===== config.mk =====
export PLATFORM = asap7
export DESIGN_NAME = udp_echo_engine
export DESIGN_NICKNAME = d
export VERILOG_FILES = /design/src/rtl/udp_echo_engine.sv
export SDC_FILE = /design/constraint.sdc
export NUM_CORES = 1
export LEC_CHECK = 0
export BUFFER_PORTS_ARGS = -buffer_cell BUFx2_ASAP7_75t_R
export CAP_MARGIN = 20
export CORE_AREA = 2.5 2.5 40.2 40.4
export CORNER = TC
export DETAILED_ROUTE_END_ITERATION = 8
export DIE_AREA = 0 0 42.7 42.9
export PLACE_DENSITY = 0.54
export SYNTH_ARGS = -nofsm -noshare
export SYNTH_HDL_FRONTEND = slang
export SYNTH_SLANG_ARGS = --single-unit

===== constraint.sdc =====
# times in ps, capacitances in fF
create_clock -name axis_clk -period 700 [get_ports axis_clk]
set_clock_uncertainty 20 [all_clocks]
set_input_delay 0 -clock axis_clk [delete_from_list [all_inputs] [get_ports axis_clk]]
set_output_delay 0 -clock axis_clk [all_outputs]
set_load 5 [all_outputs]

===== src/rtl/udp_echo_engine.sv =====
// UDP echo engine: decodes the first beat of each Ethernet frame and then
// either forwards the frame or drops it. A matching IPv4/UDP frame is sent
// back with its MAC addresses, IP addresses and UDP ports swapped and its UDP
// checksum cleared. All egress leaves through one registered output stage.
module udp_echo_engine #(
  parameter int          DATA_W      = 512,
  parameter logic [15:0] LISTEN_PORT = 16'd0,
  parameter int          CNT_W       = 32
) (
  input  logic                axis_clk,
  input  logic                axis_rstn,
  input  logic                s_axis_rx_tvalid,
  input  logic [DATA_W-1:0]   s_axis_rx_tdata,
  input  logic [DATA_W/8-1:0] s_axis_rx_tkeep,
  input  logic                s_axis_rx_tlast,
  output logic                s_axis_rx_tready,
  output logic                m_axis_tx_tvalid,
  output logic [DATA_W-1:0]   m_axis_tx_tdata,
  output logic [DATA_W/8-1:0] m_axis_tx_tkeep,
  output logic                m_axis_tx_tlast,
  input  logic                m_axis_tx_tready,
  input  logic                cfg_bypass,
  output logic [CNT_W-1:0]    stat_rx_frames,
  output logic [CNT_W-1:0]    stat_tx_frames,
  output logic [CNT_W-1:0]    stat_drop_frames
);

  localparam logic [CNT_W-1:0] CNT_MAX = {CNT_W{1'b1}};
  localparam logic [CNT_W-1:0] CNT_ONE = {{(CNT_W-1){1'b0}}, 1'b1};

  typedef enum logic [1:0] {IDLE, FWD, DROP} state_t;

  state_t            state;
  logic              run;
  logic              rx_accept;
  logic              first_beat;
  logic              hdr_match;
  logic              forward;
  logic              pass_beat;
  logic              out_load;
  logic [15:0]       ether_type;
  logic [15:0]       dst_port;
  logic [DATA_W-1:0] echo_data;
  logic [DATA_W-1:0] next_data;

  // Header fields are big-endian across bytes; byte n lives at tdata[8n+:8].
  assign ether_type = {s_axis_rx_tdata[12*8 +: 8], s_axis_rx_tdata[13*8 +: 8]};
  assign dst_port   = {s_axis_rx_tdata[36*8 +: 8], s_axis_rx_tdata[37*8 +: 8]};

  assign hdr_match = (ether_type == 16'h0800) &&
                     (s_axis_rx_tdata[14*8 +: 8] == 8'h45) &&
                     (s_axis_rx_tdata[23*8 +: 8] == 8'd17) &&
                     s_axis_rx_tkeep[41] &&
                     ((LISTEN_PORT == 16'd0) || (dst_port == LISTEN_PORT));

  assign forward    = cfg_bypass || hdr_match;
  assign first_beat = (state == IDLE);
  assign pass_beat  = (state == FWD) || (first_beat && forward);
  assign out_load   = !m_axis_tx_tvalid || m_axis_tx_tready;

  // DROP sinks beats without touching egress, so it never backpressures.
  assign s_axis_rx_tready = run && ((state == DROP) || out_load);
  assign rx_accept        = s_axis_rx_tvalid && s_axis_rx_tready;

  // Build the echoed first beat; the IP checksum is left alone on purpose.
  always_comb begin
    echo_data              = s_axis_rx_tdata;
    echo_data[0*8  +: 48]  = s_axis_rx_tdata[6*8  +: 48];
    echo_data[6*8  +: 48]  = s_axis_rx_tdata[0*8  +: 48];
    echo_data[26*8 +: 32]  = s_axis_rx_tdata[30*8 +: 32];
    echo_data[30*8 +: 32]  = s_axis_rx_tdata[26*8 +: 32];
    echo_data[34*8 +: 16]  = s_axis_rx_tdata[36*8 +: 16];
    echo_data[36*8 +: 16]  = s_axis_rx_tdata[34*8 +: 16];
    echo_data[40*8 +: 16]  = 16'h0000;
    next_data = (first_beat && hdr_match && !cfg_bypass) ? echo_data : s_axis_rx_tdata;
  end

  // Hold ingress ready low from reset until the first clock after release.
  always_ff @(posedge axis_clk or negedge axis_rstn) begin
    if (!axis_rstn) run <= 1'b0;
    else            run <= 1'b1;
  end

  // Frame state: the forward/drop decision is taken once on the first beat.
  always_ff @(posedge axis_clk or negedge axis_rstn) begin
    if (!axis_rstn) begin
      state <= IDLE;
    end else if (rx_accept) begin
      case (state)
        IDLE:    if (!s_axis_rx_tlast) state <= forward ? FWD : DROP;
        FWD:     if (s_axis_rx_tlast) state <= IDLE;
        DROP:    if (s_axis_rx_tlast) state <= IDLE;
        default: state <= IDLE;
      endcase
    end
  end

  // Single egress register; it only loads when empty or being drained.
  always_ff @(posedge axis_clk or negedge axis_rstn) begin
    if (!axis_rstn) begin
      m_axis_tx_tvalid <= 1'b0;
      m_axis_tx_tdata  <= '0;
      m_axis_tx_tkeep  <= '0;
      m_axis_tx_tlast  <= 1'b0;
    end else if (out_load) begin
      m_axis_tx_tvalid <= rx_accept && pass_beat;
      if (rx_accept && pass_beat) begin
        m_axis_tx_tdata <= next_data;
        m_axis_tx_tkeep <= s_axis_rx_tkeep;
        m_axis_tx_tlast <= s_axis_rx_tlast;
      end
    end
  end

  // Saturating frame statistics, counted on accepted first beats only.
  always_ff @(posedge axis_clk or negedge axis_rstn) begin
    if (!axis_rstn) begin
      stat_rx_frames   <= '0;
      stat_tx_frames   <= '0;
      stat_drop_frames <= '0;
    end else if (rx_accept && first_beat) begin
      if (stat_rx_frames != CNT_MAX) stat_rx_frames <= stat_rx_frames + CNT_ONE;
      if (forward) begin
        if (stat_tx_frames != CNT_MAX) stat_tx_frames <= stat_tx_frames + CNT_ONE;
      end else begin
        if (stat_drop_frames != CNT_MAX) stat_drop_frames <= stat_drop_frames + CNT_ONE;
      end
    end
  end

endmodule


==> results.json, run 1 <==
{
  "outcome": "complete, but fails checks",
  "violations": "hold timing",
  "grt_pass1_wl_um": 26500,
  "fin_ws_ps": 147,
  "powerDensity_nw_per_um2": 8120,
  "worstMarginPinSlew_ps": 281,
  "ys_seq_area_share_pct": 54.5,
  "slowest_stage": "DFFASRHQNx1",
  "post-route-drc-count": 0,
  "async_flop_share_pct": 100,
  "required_ps": 772,
  "synth-main-ff-cell": "DFFASRHQNx1",
  "clk_pin_slew_ps": 17,
  "die_w_um": 42.7,
  "nets": 8263,
  "max_freq_mhz": 1810,
  "start_kind": "flip-flop",
  "dp_hpwl_um": 15100,
  "multi_input_comb_area_um2": 163,
  "synth_seq_cells": 677,
  "syn2layout_area_growth_pct": 68.3,
  "fill_cells": 7808,
  "cap_violations": 0,
  "grt_overflow": 0,
  "cts-buffers-inserted": 42,
  "finalWirelength_um": 20400,
  "seq_area_um2": 257,
  "root_buffer": "BUFx8",
  "clk_path_buf_depth": 3,
  "yosys_warnings": 1,
  "place_congestion": 0.597,
  "fin_area_um2": 793,
  "start_util_pct": 33.4,
  "grt_use_total_pct": 12.2,
  "min_period_over_period_pct": 79.0,
  "rsz0062_at_grt": "false",
  "arrival_ps": 624,
  "whs_ps": -75.6,
  "grt_pass1_vias": 37900,
  "final-setup-viol-count": 0,
  "holdCritPathClass": "primary input to flip-flop",
  "synth_largest_area_cell": "DFFASRHQNx1",
  "syn_area_per_cell_um2": 0.139,
  "critPathMaxStageDelay_ps": 82,
  "pin_count": 1257,
  "avgRoutedWirePerCell_um": 2.53,
  "fin_crit_ps": 553,
  "synthTopCellsByArea": "DFFASRHQNx1 54%, INVx1 8.2%, AO21x1 7.2%",
  "synth_top_area_share_pct": 54.5,
  "cts_setup_buffers": 0,
  "cp_max_fo": 98,
  "rows": 139,
  "io_buffers": 1256,
  "cp-end-kind": "flip-flop",
  "die_area_um2": 1830,
  "syn_inst": 3384,
  "path_cells": "INVx1, OA21x2, NOR3x1, NAND2x1, AOI21x1, BUFx10, BUFx24, BUFx24, AND2x2, BUFx2, AO21x1, BUFx2",
  "drive_gt1_share_pct": 58.4,
  "p_leak_nw": 643,
  "finalHoldViolations": 601,
  "die_h_um": 42.9,
  "n_antenna_cell": 0,
  "core_area_um2": 1410,
  "vias_per_cell": 6.12,
  "cts_tree": "done",
  "irDropWorstVdd_mv": 4.51,
  "clock_latency_ps": 103,
  "drt-pass1-iter-count": 4,
  "maxSlewViolCount": 0,
  "drtAntennaViolNets": 0,
  "setup-tns-final_ps": 0,
  "post-route-util_pct": 56.2,
  "drtIter0Drc": 1120,
  "worst-path-buf-inv": 6,
  "critPathKind": "flip-flop to flip-flop",
  "cp_top_family": "buffers and inverters",
  "place_ws_ps": 200,
  "placed_cell_area_um2": 593,
  "hold_buffers": 1120,
  "vias": 49300,
  "clock-sinks": 677,
  "timing.slew.headroom_pct": 12.1,
  "htree_levels": 2,
  "grt_max_degree": 181,
  "synth_cell_type_count": 26,
  "syn_area_um2": 471
}
## final cells by class
type / instances / share of cell area [%]
Sequential cell: 677 / 32.4
Tie cell: 678 / 3.74
Clock buffer: 72 / 2.31
Tap cell: 348 / 1.28
Timing Repair Buffer: 3756 / 34.8
Inverter: 881 / 4.86
Multi-Input combinational cell: 1645 / 20.5
Clock inverter: 5 / 0.0772
## routing by layer
metal	global-route usage [%]	vias up	routed length, um
M1	-	18300	-
M5	5.74	22	1440
M6	0.532	4	85
M2	22.9	26300	6030
M4	9.62	855	3700
M3	22.1	3882	9110
M7	0.0390	-	7
## report_power, final
part	internal, mW	total (mW)	switching [mW]
clock network	0.547	0.984	0.437
logic	1.46	3.42	1.96
registers	1.80	2.04	0.237
total	3.81	6.44	2.64
## placed cells by master, fill, tap and decap left out, types with 60 or more instances in the layout
cell         netlist  final
XNOR2x2           60     60
AND2x2           387    387
AOI21x1          198    198
INVx1            881    881
AO21x1           388    387
OA211x2          192    192
DFFASRHQNx1      677    677
NAND2x1          199    199
TIEHIx1            1    678
BUFx2            179   3727
## worst reg2reg max path, delay by kind of cell, from the launching register on
| kind | cells | stage delay (ps) |
|---|---|---|
| AND/OR/NAND/NOR | 3 | 131 |
| flip-flops | 1 | 82 |
| buffers and inverters | 6 | 225 |
| AO/OA/AOI/OAI | 3 | 87 |
## through the flow
step	std cells	power (mW)
after detailed placement	5515	4.75
after floorplan	4061	3.80
final	8062	6.44
after global routing	8062	6.64
after CTS	6712	6.06
after global placement	5515	4.74
## sequential cells by signal (all words and copies together) (netlist names)
name              cells
m_axis_tx_tdata     512
m_axis_tx_tkeep      64
m_axis_tx_tlast       1
m_axis_tx_tvalid      1
run                   1
stat_drop_frames     32
stat_rx_frames       32
stat_tx_frames       32
state                 2
## final timing paths
check                                                start                               end  slack [ps]  cells past startpoint
setup / recovery                      state[0]$_DFFE_PN0P_  m_axis_tx_tdata[456]$_DFFE_PN0P_         147                     12
hold / removal                         s_axis_rx_tdata[96]   m_axis_tx_tdata[96]$_DFFE_PN0P_         -76                      3
setup reg to reg                      state[0]$_DFFE_PN0P_  m_axis_tx_tdata[456]$_DFFE_PN0P_         147                     12
hold reg to reg            m_axis_tx_tdata[92]$_DFFE_PN0P_   m_axis_tx_tdata[92]$_DFFE_PN0P_          37                      1
max in group asynchronous                        axis_rstn  m_axis_tx_tdata[418]$_DFFE_PN0P_         484                      7
min in group asynchronous                        axis_rstn  m_axis_tx_tdata[170]$_DFFE_PN0P_           3                      6
## cell families (layout without fill, tap and decap cells)
group	Yosys count	after routing	share of synthesized area (%)
AND/OR/NAND/NOR	770	770	14.7
buffers and inverters	1061	4714	11.0
flip-flops	677	677	54.5
AO/OA/AOI/OAI	814	814	17.8
XOR/XNOR	61	61	2.08
other	1	678	0.00928
## synth_stat cells (2+ instances only)
| cell type | count |
|---|---|
| AO32x1 | 3 |
| AND5x1 | 2 |
| OR3x1 | 48 |
| NOR2x1 | 21 |
| OR4x1 | 49 |
| NOR3x1 | 10 |
| BUFx2 | 179 |
| OA211x2 | 192 |
| AND2x2 | 387 |
| OR2x2 | 15 |
| NAND2x1 | 199 |
| XNOR2x2 | 60 |
| OA21x2 | 12 |
| OAI21x1 | 18 |
| INVx1 | 881 |
| OR5x1 | 19 |
| AOI21x1 | 198 |
| DFFASRHQNx1 | 677 |
| AND3x1 | 20 |
| AO21x1 | 388 |
Note: power is estimated with default switching activity, not from simulation.
==> run 2, diff against run 1 <==
--- a/config.mk
+++ b/config.mk
@@ -11,7 +11,7 @@
 export CORNER = TC
 export DETAILED_ROUTE_END_ITERATION = 8
 export DIE_AREA = 0 0 42.7 42.9
-export PLACE_DENSITY = 0.54
+export PLACE_DENSITY = 0.56
 export SYNTH_ARGS = -nofsm -noshare
 export SYNTH_HDL_FRONTEND = slang
 export SYNTH_SLANG_ARGS = --single-unit
==> constraint.sdc (replaced) <==
# times in ps, capacitances in fF
create_clock -name axis_clk -period 500 [get_ports axis_clk]
set_clock_uncertainty 20 [all_clocks]
set_input_delay 0 -clock axis_clk [delete_from_list [all_inputs] [get_ports axis_clk]]
set_output_delay 0 -clock axis_clk [all_outputs]
set_load 5 [all_outputs]
==> results.json, run 2 (synthesis results as in run 1) <==
{
  "clock-sinks": 677,
  "io_buffers": 1256,
  "drtIter0Drc": 1134,
  "grt_overflow": 0,
  "largest_reg_flops": 512,
  "grt_pass1_vias": 38500,
  "vias_per_cell": 6.10,
  "hold_depth": 6,
  "min_period_over_period_pct": 106,
  "start_util_pct": 33.4,
  "n_antenna_cell": 0,
  "finalHoldViolations": 599,
  "grt_pass1_wl_um": 26400,
  "cp_max_fo": 111,
  "arrival_ps": 588,
  "avgRoutedWirePerCell_um": 2.51,
  "fin_area_um2": 797,
  "finalWirelength_um": 20400,
  "clk_pin_slew_ps": 18,
  "drt-pass1-iter-count": 5,
  "whs_ps": -47.7,
  "drive_gt1_share_pct": 58.6,
  "final_common_cell": "BUFx2",
  "reg_top3": "m_axis_tx_tdata (512), m_axis_tx_tkeep (64)",
  "place_congestion": 0.604,
  "violations": "hold timing, slew limit, setup timing",
  "grt_max_degree": 118,
  "p_leak_nw": 649,
  "final-setup-viol-count": 74,
  "critPathKind": "flip-flop to flip-flop",
  "fin_crit_ps": 530,
  "final_cell_mix": "3742 x BUFx2, 881 x INVx1, 678 x TIEHIx1",
  "cts_tree": "done",
  "fill_cells": 7505,
  "rows": 139,
  "critPathMaxStageDelay_ps": 81,
  "vias": 49500,
  "path_cells": "INVx1, OA21x2, NOR3x1, NAND2x1, AO21x2, BUFx6f, AO21x1, BUFx2",
  "slowest_stage": "DFFASRHQNx1",
  "placed_cell_area_um2": 598,
  "rsz0062_at_grt": "false",
  "htree_levels": 2,
  "timing.slew.headroom_pct": -34.0,
  "nets": 8315,
  "grt_use_total_pct": 12.1,
  "root_buffer": "BUFx8",
  "holdCritPathClass": "primary input to flip-flop",
  "dp_hpwl_um": 15100,
  "syn2layout_area_growth_pct": 69.1,
  "max_freq_mhz": 1890,
  "die_w_um": 42.7,
  "fin_ws_ps": -29.9,
  "core_area_um2": 1410,
  "die_h_um": 42.9,
  "r2r_cells": 8,
  "clk_path_buf_depth": 3,
  "worstMarginPinSlew_ps": 429,
  "irDropWorstVdd_mv": 7.76,
  "dp_cells": 5556,
  "maxSlewViolCount": 107,
  "cap_violations": 0,
  "cts_setup_buffers": 0,
  "die_area_um2": 1830,
  "post-route-util_pct": 56.4,
  "pin_count": 1257,
  "start_kind": "flip-flop",
  "final_cell_count_no_fill": 8113,
  "post-route-drc-count": 0,
  "required_ps": 558,
  "cp-end-kind": "flip-flop",
  "top_register": "m_axis_tx_tdata",
  "drtAntennaViolNets": 0,
  "cts-buffers-inserted": 41,
  "powerDensity_nw_per_um2": 11200,
  "clock_latency_ps": 102,
  "outcome": "complete, but fails checks",
  "hold_buffers": 1128
}
-- run 2: cell types whose count changed in the layout (fill, tap and decap cells not counted), sizes merged --
cell,previous run,this run
BUF,3828,3877
CKINVDC,0,2
-- run 2: where the power goes --
| part | leakage, nW | internal, mW | switching, mW | total (mW) |
|---|---|---|---|---|
| clock | 27.1 | 0.716 | 0.606 | 1.32 |
| sequential | 119 | 2.52 | 0.339 | 2.86 |
| combinational | 503 | 2.03 | 2.75 | 4.78 |
| total | 649 | 5.27 | 3.69 | 8.97 |
-- run 2: layout make-up --
type                       count  area, um2  area share (%)
tap                          348       10.1            1.27
inverter                     881       38.5            4.83
multi-input combinational   1645        163            20.4
tie                          678       29.7            3.72
timing repair buffer        3809        281            35.2
clock buffer                  68       17.1            2.14
clock inverter                 7       1.09           0.137
sequential                   677        257            32.2
-- run 2: metal layers --
metal,up-vias,global-route usage (%),wire length [um]
M7,-,0,7
M6,2,0,12
M5,6,6.36,1380
M4,842,9.57,3700
M3,3873,21.6,9220
M2,26400,23.0,6060
M1,18400,-,-
-- run 2: path summary, 6_finish.rpt --
check                           slack (ps)                       startpoint                          endpoint
min in group asynchronous               24                        axis_rstn  m_axis_tx_tdata[288]$_DFFE_PN0P_
worst min register to register          37  m_axis_tx_tdata[23]$_DFFE_PN0P_   m_axis_tx_tdata[23]$_DFFE_PN0P_
worst max-delay path                   -30             state[0]$_DFFE_PN0P_  m_axis_tx_tdata[420]$_DFFE_PN0P_
worst max register to register         -30             state[0]$_DFFE_PN0P_  m_axis_tx_tdata[420]$_DFFE_PN0P_
worst min-delay path                   -48              s_axis_rx_tdata[72]   m_axis_tx_tdata[72]$_DFFE_PN0P_
max in group asynchronous              290                        axis_rstn  m_axis_tx_tdata[411]$_DFFE_PN0P_
-- run 2: metrics by stage --
stage          setup TNS [ps]  hold slack [ps]  setup WS (ps)  total power, mW
6_report                -1211            -47.7          -29.9             8.97
5_1_grt                     0            -55.2           1.47             9.23
4_1_cts                     0            -94.0           47.7             8.43
3_5_place_dp                0            -8.33           54.9             6.66
3_3_place_gp                0            -7.82           55.3             6.64
2_1_floorplan               0            -41.2           61.0             5.31
-- run 2: worst max-delay path, delay by kind of cell (launching register included) --
family	cells	cell delay [ps]
AO/OA/AOI/OAI	3	136
buffers and inverters	3	89
flip-flops	1	81
AND/OR/NAND/NOR	2	40
==> run 3, diff against run 2 <==
==> constraint.sdc (replaced) <==
# times in ps, capacitances in fF
create_clock -name axis_clk -period 500 [get_ports axis_clk]
set_clock_uncertainty 20 [all_clocks]
set_input_delay 125 -clock axis_clk [delete_from_list [all_inputs] [get_ports axis_clk]]
set_output_delay 125 -clock axis_clk [all_outputs]
set_load 5 [all_outputs]
==> results.json, run 3 (synthesis results as in run 1) <==
{
  "cp_max_fo": 6,
  "arrival_ps": 523,
  "place_ws_ps": -8.20,
  "maxSlewViolCount": 57,
  "vias": 38300,
  "rsz0062_at_grt": "false",
  "powerDensity_nw_per_um2": 12600,
  "cp-end-kind": "flip-flop",
  "max_freq_mhz": 2170,
  "report.power.total_mw": 7.90,
  "fin_crit_ps": 461,
  "holdCritPathClass": "primary input to asynchronous set/reset pin",
  "core_area_um2": 1410,
  "p_leak_nw": 468,
  "final_cell_mix": "1265 x BUFx2, 881 x INVx1, 678 x TIEHIx1",
  "critPathLaunch": "stat_rx_frames[4]$_DFFE_PN0P_",
  "rows": 139,
  "drtAntennaViolNets": 0,
  "fin_ws_ps": 39.0,
  "die_h_um": 42.9,
  "required_ps": 562,
  "timing.slew.headroom_pct": -12.8,
  "grt_max_degree": 122,
  "post-route-drc-count": 0,
  "cap_violations": 0,
  "endpoint": "stat_rx_frames[29]$_DFFE_PN0P_",
  "grt_pass1_vias": 33000,
  "m2_length_um": 5740,
  "setup-tns-final_ps": 0,
  "nets": 5917,
  "htree_levels": 2,
  "avgRoutedWirePerCell_um": 3.22,
  "worstMarginPinSlew_ps": 361,
  "die_w_um": 42.7,
  "dr_wl_m3_um": 7340,
  "drtIter0Drc": 774,
  "grt_overflow": 0,
  "vias_per_cell": 6.70,
  "syn2layout_area_growth_pct": 32.6,
  "dr_wl_m4_um": 3550,
  "final_common_cell": "BUFx2",
  "dp_cells": 5639,
  "clk_path_buf_depth": 3,
  "largest_reg_flops": 512,
  "grt_use_total_pct": 11.5,
  "final_cell_count_no_fill": 5715,
  "whs_ps": 15.3,
  "min_period_over_period_pct": 92.2,
  "ff2ff_setup_slack_ps": 39,
  "place_congestion": 0.606,
  "outcome": "complete, but fails checks",
  "irDropWorstVdd_mv": 6.52,
  "dp_hpwl_um": 15500,
  "clock-sinks": 677,
  "r2r_start": "stat_rx_frames[4]$_DFFE_PN0P_",
  "grt_pass1_wl_um": 24600,
  "clock_latency_ps": 102,
  "clk_pin_slew_ps": 19,
  "io_buffers": 1256,
  "pin_count": 1257,
  "start_util_pct": 33.4,
  "root_buffer": "BUFx8",
  "final-setup-viol-count": 0,
  "finalWirelength_um": 18400,
  "reg_top3": "m_axis_tx_tdata (512), m_axis_tx_tkeep (64)",
  "r2r-end": "stat_rx_frames[29]$_DFFE_PN0P_",
  "n_antenna_cell": 0,
  "drt-pass1-iter-count": 5,
  "start_kind": "flip-flop",
  "violations": "slew limit",
  "top_register": "m_axis_tx_tdata",
  "cts-buffers-inserted": 41,
  "critPathKind": "flip-flop to flip-flop",
  "drive_gt1_share_pct": 40.2,
  "cts_setup_buffers": 0,
  "die_area_um2": 1830,
  "finalHoldViolations": 0,
  "cts_tree": "done",
  "r2r_cells": 7
}
[run 3: cell count changes in the layout (fill, tap and decap cells not counted), sizes merged]
cell / delta
INV: +5
BUF: -2401
CKINVDC: -2
[run 3: worst min-delay path by stage]
| stage | start | to | slack (ps) | cells past startpoint |
|---|---|---|---|---|
| finish | axis_rstn | m_axis_tx_tdata[237]$_DFFE_PN0P_ | 15 | 2 |
| global route | axis_rstn | m_axis_tx_tdata[237]$_DFFE_PN0P_ | 5 | 2 |
| CTS | axis_rstn | m_axis_tx_tdata[237]$_DFFE_PN0P_ | 8 | 2 |
| detailed placement | m_axis_tx_tdata[266]$_DFFE_PN0P_ | m_axis_tx_tdata[266]$_DFFE_PN0P_ | 38 | 1 |
| global placement | m_axis_tx_tdata[228]$_DFFE_PN0P_ | m_axis_tx_tdata[228]$_DFFE_PN0P_ | 37 | 1 |
| floorplan | stat_rx_frames[31]$_DFFE_PN0P_ | stat_rx_frames[31]$_DFFE_PN0P_ | 36 | 1 |
[run 3: power breakdown]
part           internal [mW]  switching, mW  total (mW)
Combinational           1.32           2.46        3.78
Clock                  0.683          0.599        1.28
Sequential              2.52          0.327        2.85
[run 3: metrics by stage]
step                util, %  instance area [um2]
finish                 44.2                  625
global route           44.2                  625
floorplan                 -                  501
CTS                    44.2                  625
global placement       43.0                  608
detailed placement     43.0                  608
[run 3: routing by layer]
metal / vias to the layer above / global-route usage (%) / share of wire (%)
M1: 13600 / - / -
M2: 20900 / 22.0 / 31
M3: 2947 / 19.6 / 40
M4: 854 / 9.88 / 19
M5: 8 / 6.22 / 9.6
M6: 0 / 0 / 0.092
M7: - / 0 / 0
[run 3: cell type report]
class,instances,area (um2)
clock buffer,65,16.3
clock inverter,10,0.889
fill,7682,788
inverter,881,38.5
multi-input combinational,1645,163
sequential,677,257
tap,348,10.1
tie,678,29.7
timing repair buffer,1411,110
[run 3: repair_timing]
item | CTS | global route
gates resized for setup | 0 | 0
hold endpoints to repair | 16 | 0
hold buffers | 1 | 0
[run 3: critical path, stage by stage, from the launching register on]
cell and delay [ps]:
DFFASRHQNx1 72, OR5x1 56, OR5x1 73, OR2x2 40, OR5x1 52, OR5x1 55, OR5x1 54, XNOR2x1 14
